**config.mk**
```make
export PLATFORM = asap7
export DESIGN_NAME = dtc_inverse_search
export DESIGN_NICKNAME = d
export VERILOG_FILES = /design/src/rtl/dtc_inverse_search.sv
export SDC_FILE = /design/constraint.sdc
export NUM_CORES = 1
export LEC_CHECK = 0
export BUFFER_PORTS_ARGS = -buffer_cell BUFx2_ASAP7_75t_R
export CAP_MARGIN = 20
export CORE_MARGIN = 1
export CORE_UTILIZATION = 55
export CORNER = WC
export CTS_BUF_LIST = BUFx4_ASAP7_75t_R BUFx8_ASAP7_75t_R
export DETAILED_ROUTE_END_ITERATION = 10
export GPL_TIMING_DRIVEN = 0
export PLACE_DENSITY = 0.83
export RECOVER_POWER = 50
export SLEW_MARGIN = 10
export SYNTH_ARGS = -nofsm -noshare
export SYNTH_HDL_FRONTEND = slang
export SYNTH_SLANG_ARGS = --single-unit
```
**constraint.sdc**
```tcl
# times in ps, capacitances in fF
create_clock -name clk -period 1240 [get_ports clk]
set_input_delay 248 -clock clk [delete_from_list [all_inputs] [get_ports clk]]
set_output_delay 248 -clock clk [all_outputs]
set_load 2 [all_outputs]
```
**src/rtl/dtc_inverse_search.sv**
```systemverilog
// Inverse-query engine: sweeps every candidate through an external combinational
// classifier and reports the lowest vector hitting a target class plus the hit count.
// Optional early exit on first match: define DTC_SEARCH_EARLY_EXIT_EN.
module dtc_inverse_search #(
    parameter int WIDTH = 8,
    parameter int CLS_W = 2
) (
    input  logic             clk,
    input  logic             rst_n,
    input  logic             req_valid,
    output logic             req_ready,
    input  logic [CLS_W-1:0] req_class,
    output logic [WIDTH-1:0] cand,
    input  logic [CLS_W-1:0] cls,
    output logic             rsp_valid,
    input  logic             rsp_ready,
    output logic             rsp_found,
    output logic [WIDTH-1:0] rsp_vec,
    output logic [WIDTH:0]   rsp_count
);

    typedef enum logic [1:0] {
        IDLE = 2'd0,
        SCAN = 2'd1,
        RESP = 2'd2
    } state_t;

    state_t           state_q, state_d;
    logic [CLS_W-1:0] tgt_q, tgt_d;
    logic [WIDTH-1:0] cand_q, cand_d;
    logic [WIDTH-1:0] vec_q, vec_d;
    logic [WIDTH:0]   count_q, count_d;
    logic             found_q, found_d;
    logic             req_ready_q, req_ready_d;
    logic             rsp_valid_q, rsp_valid_d;
    logic             rsp_found_q, rsp_found_d;
    logic [WIDTH-1:0] rsp_vec_q, rsp_vec_d;
    logic [WIDTH:0]   rsp_count_q, rsp_count_d;

    logic hit;
    logic last_cand;
    logic scan_done;

    assign hit       = (cls == tgt_q);
    assign last_cand = (cand_q == {WIDTH{1'b1}});

    // Early exit only changes when the sweep stops; the first hit always leaves count at 1.
`ifdef DTC_SEARCH_EARLY_EXIT_EN
    assign scan_done = last_cand || hit;
`else
    assign scan_done = last_cand;
`endif

    always_comb begin
        state_d     = state_q;
        tgt_d       = tgt_q;
        cand_d      = cand_q;
        vec_d       = vec_q;
        count_d     = count_q;
        found_d     = found_q;
        req_ready_d = req_ready_q;
        rsp_valid_d = rsp_valid_q;
        rsp_found_d = rsp_found_q;
        rsp_vec_d   = rsp_vec_q;
        rsp_count_d = rsp_count_q;

        case (state_q)
            IDLE: begin
                if (req_valid && req_ready_q) begin
                    tgt_d       = req_class;
                    count_d     = '0;
                    found_d     = 1'b0;
                    vec_d       = '0;
                    cand_d      = '0;
                    req_ready_d = 1'b0;
                    state_d     = SCAN;
                end
            end
            SCAN: begin
                if (hit) begin
                    count_d = count_q + (WIDTH+1)'(1);
                    if (!found_q) begin
                        found_d = 1'b1;
                        vec_d   = cand_q;
                    end
                end
                cand_d = cand_q + WIDTH'(1);
                // Results are published from the next-state values so the last sample counts.
                if (scan_done) begin
                    cand_d      = '0;
                    rsp_valid_d = 1'b1;
                    rsp_found_d = found_d;
                    rsp_vec_d   = vec_d;
                    rsp_count_d = count_d;
                    state_d     = RESP;
                end
            end
            RESP: begin
                if (rsp_ready) begin
                    rsp_valid_d = 1'b0;
                    req_ready_d = 1'b1;
                    state_d     = IDLE;
                end
            end
            default: begin
                cand_d      = '0;
                rsp_valid_d = 1'b0;
                req_ready_d = 1'b1;
                state_d     = IDLE;
            end
        endcase
    end

    always_ff @(posedge clk or negedge rst_n) begin
        if (!rst_n) begin
            state_q     <= IDLE;
            tgt_q       <= '0;
            cand_q      <= '0;
            vec_q       <= '0;
            count_q     <= '0;
            found_q     <= 1'b0;
            req_ready_q <= 1'b1;
            rsp_valid_q <= 1'b0;
            rsp_found_q <= 1'b0;
            rsp_vec_q   <= '0;
            rsp_count_q <= '0;
        end else begin
            state_q     <= state_d;
            tgt_q       <= tgt_d;
            cand_q      <= cand_d;
            vec_q       <= vec_d;
            count_q     <= count_d;
            found_q     <= found_d;
            req_ready_q <= req_ready_d;
            rsp_valid_q <= rsp_valid_d;
            rsp_found_q <= rsp_found_d;
            rsp_vec_q   <= rsp_vec_d;
            rsp_count_q <= rsp_count_d;
        end
    end

    assign req_ready = req_ready_q;
    assign cand      = cand_q;
    assign rsp_valid = rsp_valid_q;
    assign rsp_found = rsp_found_q;
    assign rsp_vec   = rsp_vec_q;
    assign rsp_count = rsp_count_q;

endmodule

```
==> impl_metrics.toml, run 1 <==
[timing]
finalCritPeriodShare = 0.439
tns_ps = 0
rsz0062_at_grt = "false"
max_freq_mhz = 1840
min_period_ps = 544
relSlewSlack = 0.424
worst_pin_slew_ps = 184
finalHoldViolations = 0
finalSetupViolCount = 0
maxSlewViolCount = 0
hold-worst-slack_ps = 83.4
skew_ps = 5.26

[global_route]
grt_pass1_wl_mm = 1.13
grt_max_degree = 28
grt_pass1_vias = 2513
overflow = 0
track_usage = 0.0788

[pwr]
powerDensity_nw_per_um2 = 2390
irDropWorstVdd_mv = 0.864
finalPower_mw = 0.112
p_leak_nw = 511

[setup_path]
path_class = "register to output port"
cp.required_ps = 992
cp.arrival_ps = 296
cpPeakStageDelay_ps = 125
cp_max_fo = 5
cp_slowest_cell = "DFFASRHQNx1"
start_kind = "register"
crit_chain = "INVx1 > BUFx2"
endpoint_kind = "output port"

[floorplan]
chipWidth_microns = 10.5
start_util = 0.560
core_area_sq_um = 70.5
ioPinCount = 36
die_h_microns = 10.5
dieArea_sq_um = 110
std_cell_rows = 31

[clocking]
cts_buffer_depth = 2
tritoncts = "done"
clk_latency_ps = 84
holdBufCountCts = 0
post_cts_resized = 0
cts_buffers = 5
cts_max_level = 2
cts.clk_slew.worst_paths_ps = 43
cts_sinks = 50
cts_setup_buffers = 0
cts-root-buf = "BUFx4"

[finish]
seq_area_sq_um = 19.0
antenna_cells = 0
area_growth_pct = 18.6
multiInputGateArea_sq_um = 17.1
final_layout_size_suffix_gt1_frac = 0.324
num-fill-cells = 385
fin_nets = 365

[drt]
vias_per_cell = 6.48
wire_per_inst_microns = 1.63
vias = 2722
detail-route-antenna-nets = 0
drt-initial-drc-count = 42
drc = 0
detailedRoute.firstPassIterationCount = 3
postRouteWirelength_microns = 684

[logic_synthesis]
synth_cells = 265
ys_ff_latch = 50
ys_warn_count = 1
syn_area_per_cell_sq_um = 0.149
ys_seq_area_frac = 0.480
synth_area_sq_um = 39.5
synth.distinct_cells = 36

[placed_design]
io_buffers = 35
gp_congestion = 0.537
dpl.hpwl_microns = 507

[status]
status = "completed"

[hold_path]
min_path_type = "register to register"

[job]
drv_cap = 0
-- cells in the mapped netlist --
| cell type | count | area, sq um |
|---|---|---|
| AND2x4 | 1 | 0.146 |
| AO33x2 | 1 | 0.146 |
| XNOR2x2 | 2 | 0.321 |
| BUFx2 | 10 | 0.729 |
| INVx1 | 36 | 1.57 |
| AND3x1 | 6 | 0.525 |
| XOR2x2 | 6 | 0.962 |
| BUFx6f | 3 | 0.437 |
| AO32x1 | 2 | 0.233 |
| AO21x1 | 23 | 2.01 |
| AO22x2 | 1 | 0.146 |
| AOI211x1 | 2 | 0.350 |
| OR4x1 | 3 | 0.306 |
| OA21x2 | 16 | 1.63 |
| AO221x1 | 1 | 0.146 |
| OA211x2 | 1 | 0.117 |
| NAND2x1 | 17 | 1.49 |
| AOI221x1 | 1 | 0.204 |
| OAI22x1 | 11 | 1.60 |
| OR2x2 | 4 | 0.350 |
| AND5x1 | 1 | 0.117 |
| OR4x2 | 3 | 0.350 |
| AND4x1 | 1 | 0.102 |
| BUFx3 | 4 | 0.350 |
| TIEHIx1 | 1 | 0.0437 |
| AND2x2 | 19 | 1.66 |
| AO22x1 | 1 | 0.131 |
| AOI21x1 | 12 | 1.40 |
| OR5x1 | 2 | 0.233 |
| NOR3x1 | 2 | 0.321 |
| BUFx12f | 1 | 0.262 |
| OR3x1 | 8 | 0.700 |
| DFFASRHQNx1 | 50 | 19.0 |
| NAND3x1 | 1 | 0.160 |
| OAI21x1 | 8 | 0.933 |
| NOR2x1 | 4 | 0.350 |
-- area by class of cell --
type / instances / share of cell area
Buffer: 18 / 0.0380
Clock buffer: 5 / 0.0109
Clock inverter: 3 / 0.00529
Inverter: 36 / 0.0336
Multi-Input combinational cell: 160 / 0.366
Sequential cell: 50 / 0.405
Tap cell: 62 / 0.0386
Tie cell: 50 / 0.0467
Timing Repair Buffer: 36 / 0.0560
-- placed cells by master, fill, tap and decap left out, drive strengths merged, types with 8 or more instances in the layout --
cell,Yosys,routed
BUF,18,59
DFFASRHQN,50,50
TIEHI,1,50
INV,36,39
AO21,23,23
AND2,20,20
NAND2,17,17
OA21,16,16
AOI21,12,12
OAI22,11,11
OR3,8,8
OAI21,8,8
-- report_power, final --
| part | switching (mW) | total [mW] | internal (mW) | leakage [nW] |
|---|---|---|---|---|
| Combinational | 0.0276 | 0.0514 | 0.0235 | 392 |
| Clock | 0.0124 | 0.0191 | 0.00667 | 12.1 |
| Sequential | 0.00574 | 0.0416 | 0.0357 | 107 |
-- stage by stage --
step | util | instance area (sq um) | instances | setup slack [ps]
after detailed placement | 0.657 | 46.3 | 412 | 662
final | 0.664 | 46.8 | 420 | 696
after global routing | 0.664 | 46.8 | 420 | 687
after global placement | 0.652 | 46.0 | 411 | 667
after floorplan | - | 41.6 | 314 | 707
after CTS | 0.668 | 47.1 | 420 | 695
-- worst max-delay path, delay by kind of cell (launching register included) --
family,cells,cell delay [ps]
DFF,1,125
buffers and inverters,2,86
-- path summary, 6_finish.rpt --
check	start	end	slack (ps)	cells past startpoint
hold / removal	vec_q[1]	vec_q[1]	83	1
setup / recovery	cand[2]	cand[2]	696	2
setup reg to reg	cand[1]	rsp_count[1]	729	7
hold reg to reg	vec_q[1]	vec_q[1]	83	1
min in group asynchronous	rst_n	rsp_vec[2]	179	1
max in group asynchronous	rst_n	req_ready	845	2
-- sequential cells by signal, summed over array words and instances (netlist names) --
signal     cells
count_q        9
rsp_count      9
cand           8
rsp_vec        8
vec_q          8
state_q        2
tgt_q          2
found_q        1
req_ready      1
rsp_found      1
rsp_valid      1
-- logic make-up (layout without fill, tap and decap cells) --
logic type                after synthesis  after routing  share of synthesized area
AOI/OAI and AO/OA                      80             80                      0.229
and+or+nand+nor                        72             72                      0.172
buffers and inverters                  54             98                     0.0849
DFF                                    50             50                      0.480
xor gates and xnor gates                8              8                     0.0325
other                                   1             50                    0.00111
-- metal layers --
metal	global-route usage	wire length [microns]
M7	0	0
M6	0	0
M5	0.0226	21
M4	0.0239	72
M3	0.164	336
M2	0.174	254
Power figures use the tool's default switching activity.
==> run 2, diff against run 1 <==
--- a/config.mk
+++ b/config.mk
@@ -5,6 +5,7 @@
 export SDC_FILE = /design/constraint.sdc
 export NUM_CORES = 1
 export LEC_CHECK = 0
+export ABC_AREA = 1
 export BUFFER_PORTS_ARGS = -buffer_cell BUFx2_ASAP7_75t_R
 export CAP_MARGIN = 20
 export CORE_MARGIN = 1
==> constraint.sdc (replaced) <==
# times in ps, capacitances in fF
create_clock -name clk -period 562 [get_ports clk]
set_input_delay 112.4 -clock clk [delete_from_list [all_inputs] [get_ports clk]]
set_output_delay 112.4 -clock clk [all_outputs]
set_load 2 [all_outputs]
==> run 2 against run 1 <==
Effect of this change:
- power grew to 2.6 times the previous value
- sequential share of layout area fell by 0.81 points
- die area grew 1.7%
- register-to-register slack got worse by 590 ps
- first-iteration DRC count increased by 7.1%
- combinational power increased to 2.5 times the previous value
- cell area up 2.1%
- clock power up 130%
- sequential power rose to 2.8 times the previous value
- via count is 3.5% lower
- synthesized area grew 2.1%
- final cell count is 4.3% higher
- largest cell class unchanged
==> impl_metrics.toml, run 2 <==
[pwr]
p_switching_mw = 0.120
finalPower_mw = 0.291
p_sw_frac = 0.413
seq_power_share = 0.399
clkPwrFrac = 0.154
p_leak_nw = 487
p_int_mw = 0.171
powerDensity_nw_per_um2 = 6100
combPwrFrac = 0.447
irDropWorstVdd_mv = 1.76

[logic_synthesis]
ys_ff_latch = 50
synth_cells = 282
ys_async_sr_fraction = 1.00
synthTopCellsByArea = "DFFASRHQNx1, OAI21x1, NAND2x1, INVx1, NOR2x1"
synth.distinct_cells = 26
ys_top_cells_by_count = "DFFASRHQNx1, INVx1, OAI21x1, NAND2x1, NOR2x1"
ys_warn_count = 1
ys_seq_area_frac = 0.470
syn_area_per_cell_sq_um = 0.143
synth_area_leader_cell = "DFFASRHQNx1"
synth_flop_cell = "DFFASRHQNx1"
synth_top_area_frac = 0.470
synth.most_common_cell = "DFFASRHQNx1"
synth_area_sq_um = 40.3

[setup_path]
cp.required_ps = 615
rr_worst_depth = 6
cp_max_fo = 10
r2r_slack_ps = 136
start_kind = "register"
path_class = "register to register"
endpoint_kind = "register"
cp.arrival_ps = 479

[placed_design]
dpl-instance-area_sq_um = 47.4
gp_congestion = 0.541
place_ws_ps = 110
io_buffers = 35
dpl.hpwl_microns = 534

[timing]
layout_setup_ws_ps = 136
maxSlewViolCount = 0
min_period_ps = 426
max_freq_mhz = 2350
finalCritPeriodShare = 0.758
finalHoldViolations = 0
tns_ps = 0
worst_pin_slew_ps = 138
rsz0062_at_grt = "false"
relSlewSlack = 0.569
skew_ps = 6.56
finalSetupViolCount = 0

[clocking]
post_cts_resized = 0
holdBufCountCts = 0
cts.clk_slew.worst_paths_ps = 42
clk_latency_ps = 84
cts_buffers = 5
cts-root-buf = "BUFx4"
cts_buffer_depth = 2
cts_max_level = 2
cts_sinks = 50
cts_setup_buffers = 0
tritoncts = "done"

[drt]
drt-initial-drc-count = 45
detail-route-antenna-nets = 0
drc = 0
vias = 2628
wire_per_inst_microns = 1.55
postRouteWirelength_microns = 678
detailedRoute.firstPassIterationCount = 2
vias_per_cell = 6.00

[status]
status = "completed"

[floorplan]
dieArea_sq_um = 112
start_util = 0.565
std_cell_rows = 31
die_h_microns = 10.6
chipWidth_microns = 10.6
core_area_sq_um = 71.4
ioPinCount = 36

[finish]
final_layout_size_suffix_gt1_frac = 0.229
final_area_sq_um = 47.8
area_growth_pct = 18.6
antenna_cells = 0
final_cell_mix = "DFFASRHQNx1, TIEHIx1, INVx1, OAI21x1, NAND2x1"
fin_nets = 383

[hold_path]
min_path_type = "primary input to asynchronous set/reset pin"

[global_route]
grt_max_degree = 21
track_usage = 0.0801
grt_pass1_wl_mm = 1.16
overflow = 0
grt_pass1_vias = 2607

[job]
drv_cap = 0
==> run 2: metrics by stage <==
stage,util,hold WS (ps),cells
final,0.669,22.5,438
after global routing,0.669,19.9,438
after CTS,0.675,17.1,438
after detailed placement,0.663,82.0,430
after global placement,0.656,82.2,428
after floorplan,-,69.6,331
==> run 2: cell type report <==
class                   count  area [sq um]
plain buffers               8         0.846
clock buffers               6         0.685
clock inverters             2         0.146
fillers                   384          23.6
inverters                  52          2.33
multi-input cells         171          18.1
flip-flops and latches     50          19.0
well taps                  62          1.81
tie cells                  50          2.19
repair buffers             37          2.70
==> run 2: cells by family (layout without fill, tap and decap cells) <==
family | count (synthesis) | in the layout | synth area share
flip-flops | 50 | 50 | 0.470
AND/OR/NAND/NOR | 89 | 89 | 0.212
XOR/XNOR | 8 | 8 | 0.0318
buffers and inverters | 60 | 105 | 0.0788
other | 1 | 50 | 0.00108
AO/OA/AOI/OAI | 74 | 74 | 0.206
==> run 2: final timing paths <==
kind / endpoint / start
min: cand[6] / rst_n
max in group asynchronous: rsp_count[7] / rst_n
min in group clk: tgt_q[0] / req_class[0]
max: count_q[4] / state_q[1]
min reg2reg: rsp_count[1] / rsp_count[1]
max reg2reg: count_q[4] / state_q[1]
==> run 2: layer usage <==
layer,up-vias,track usage,wire [microns]
M7,-,0,0
M6,0,0,0
M5,0,0.0194,16
M4,25,0.0292,73
M3,147,0.172,349
M2,1447,0.169,239
M1,1009,-,-
==> run 2: power groups by stage <==
| stage | combinational [mW] | sequential (mW) | clock [mW] |
|---|---|---|---|
| global placement | 0.127 | 0.118 | 0 |
| detailed placement | 0.131 | 0.118 | 0 |
| finish | 0.130 | 0.116 | 0.0448 |
| floorplan | 0.111 | 0.116 | 0 |
| global route | 0.137 | 0.118 | 0.0476 |
| CTS | 0.131 | 0.116 | 0.0453 |
==> run 2: critical path, cell delays in order, from the launching register on <==
cell and delay [ps]:
DFFASRHQNx1 129, NAND2x1 33, AO21x1 50, NAND2x1 66
BUFx3 74, NAND2x1 26, OAI21x1 15
==> run 3, diff against run 2 <==
==> constraint.sdc (replaced) <==
# times in ps, capacitances in fF
create_clock -name clk -period 400 [get_ports clk]
set_input_delay 80 -clock clk [delete_from_list [all_inputs] [get_ports clk]]
set_output_delay 80 -clock clk [all_outputs]
set_load 2 [all_outputs]
==> run 3 against run 2 <==
Effect of this change:
- clock skew increased by 1.1 ps
- critical endpoint is now rsp_count[0]
- via count is 3.3% higher
- fmax rose by 9.1%
- global-route usage is 0.16 points higher
- hold slack worse by 12 ps
- setup slack worse by 130 ps
- first-iteration DRC count up 4.4%
- final cell count rose by 3.0%
- count of clock-buffer cells in the layout unchanged
- flip-flop and latch count unchanged
- die area unchanged
==> impl_metrics.toml, run 3 (synthesis gave the netlist of run 2 again) <==
[floorplan]
die_h_microns = 10.6
ioPinCount = 36
start_util = 0.565
core_area_sq_um = 71.4
dieArea_sq_um = 112
chipWidth_microns = 10.6
std_cell_rows = 31

[drt]
drt-initial-drc-count = 47
vias = 2716
detailedRoute.firstPassIterationCount = 2
vias_per_cell = 6.02
postRouteWirelength_microns = 697
wire_per_inst_microns = 1.55
drc = 0
detail-route-antenna-nets = 0

[global_route]
grt_pass1_vias = 2635
track_usage = 0.0817
overflow = 0
grt_max_degree = 21
grt_pass1_wl_mm = 1.18

[setup_path]
crit_chain = "INVx2 > AND3x1 > BUFx3 > NAND3x2 > BUFx2 > NAND2x1 > OA21x2"
rr_worst_depth = 7
endpoint = "rsp_count[0]"
r2r-start = "cand[3]"
cp.required_ps = 456
r2r_slack_ps = 9
endpoint_kind = "register"
start_kind = "register"
cp_max_fo = 7
crit_start = "cand[3]"
cp.arrival_ps = 447
r2r_end = "rsp_count[0]"
path_class = "register to register"
cpPeakStageDelay_ps = 134
cp_slowest_cell = "DFFASRHQNx1"

[clocking]
cts_max_level = 2
cts_buffers = 5
cts.clk_slew.worst_paths_ps = 44
clk_latency_ps = 86
cts-root-buf = "BUFx4"
cts_sinks = 50
cts_buffer_depth = 2
tritoncts = "done"

[timing]
skew_ps = 7.62
maxSlewViolCount = 0
layout_setup_ws_ps = 9.19
worst_pin_slew_ps = 140
finalHoldViolations = 0
finalCritPeriodShare = 0.977
hold-worst-slack_ps = 10.3
finalSetupViolCount = 0
relSlewSlack = 0.564
min_period_ps = 391
tns_ps = 0
max_freq_mhz = 2560

[finish]
final_cell_mix = "BUFx2, DFFASRHQNx1, TIEHIx1, INVx1, OAI21x1"
antenna_cells = 0
fin_nets = 396
area_growth_pct = 21.6
final_layout_size_suffix_gt1_frac = 0.262

[placed_design]
io_buffers = 35
place_ws_ps = -20.5
dpl.hpwl_microns = 534
gp_congestion = 0.541

[job]
drv_cap = 0

[pwr]
p_leak_nw = 514
powerDensity_nw_per_um2 = 8620
irDropWorstVdd_mv = 2.59

[hold_path]
min_path_type = "primary input to asynchronous set/reset pin"

[status]
status = "completed"
[run 3: final cells by class]
type / count / area (sq um)
clock buffers: 6 / 0.685
fillers: 375 / 22.4
inverters: 52 / 2.36
well taps: 62 / 1.81
clock inverters: 2 / 0.146
plain buffers: 8 / 0.919
multi-input cells: 171 / 18.2
tie cells: 50 / 2.19
flip-flops and latches: 50 / 19.0
repair buffers: 50 / 3.72
[run 3: power breakdown]
part	internal, mW	switching [mW]	leakage [nW]
registers	0.139	0.0209	124
clock network	0.0259	0.0375	13.7
logic	0.0836	0.115	376
[run 3: metrics by stage]
step                 util  cells  total power, mW  cell area, sq um
floorplan               -    331            0.319              42.5
global placement    0.656    428            0.344              46.8
detailed placement  0.663    430            0.350              47.4
CTS                 0.685    445            0.418              48.9
global route        0.686    451            0.437              49.0
finish              0.686    451            0.422              49.0
[run 3: routing by layer]
metal | vias to the layer above | track usage | routed length [microns]
M7 | - | 0 | 0
M6 | 0 | 0 | 0
M5 | 0 | 0.0194 | 16
M4 | 27 | 0.0292 | 72
M3 | 155 | 0.175 | 362
M2 | 1499 | 0.173 | 245
M1 | 1035 | - | -
[run 3: repair_timing]
item | CTS | global route
gates resized for setup | 4 | 4
setup endpoints to repair | 28 | 26
gates cloned | 0 | 0
pin swaps | 3 | 2
endpoints found under the hold margin | 11 | 0
hold buffers | 1 | 0
setup buffers | 6 | 6
[run 3: worst max-delay path: cells and delay by family (launching register included)]
family | cells | cell delay, ps
flops | 1 | 134
buf+inv | 3 | 107
simple gates | 3 | 84
compound gates | 1 | 34
[run 3: worst min-delay path by stage]
| stage | from | end | slack [ps] | cells after the start |
|---|---|---|---|---|
| after global placement | rsp_count[1] | rsp_count[1] | 82 | 1 |
| after CTS | rst_n | cand[6] | 7 | 2 |
| after detailed placement | rsp_count[1] | rsp_count[1] | 82 | 1 |
| after floorplan | rst_n | req_ready | 37 | 0 |
| after global routing | rst_n | cand[6] | 11 | 2 |
| final | rst_n | cand[6] | 10 | 2 |
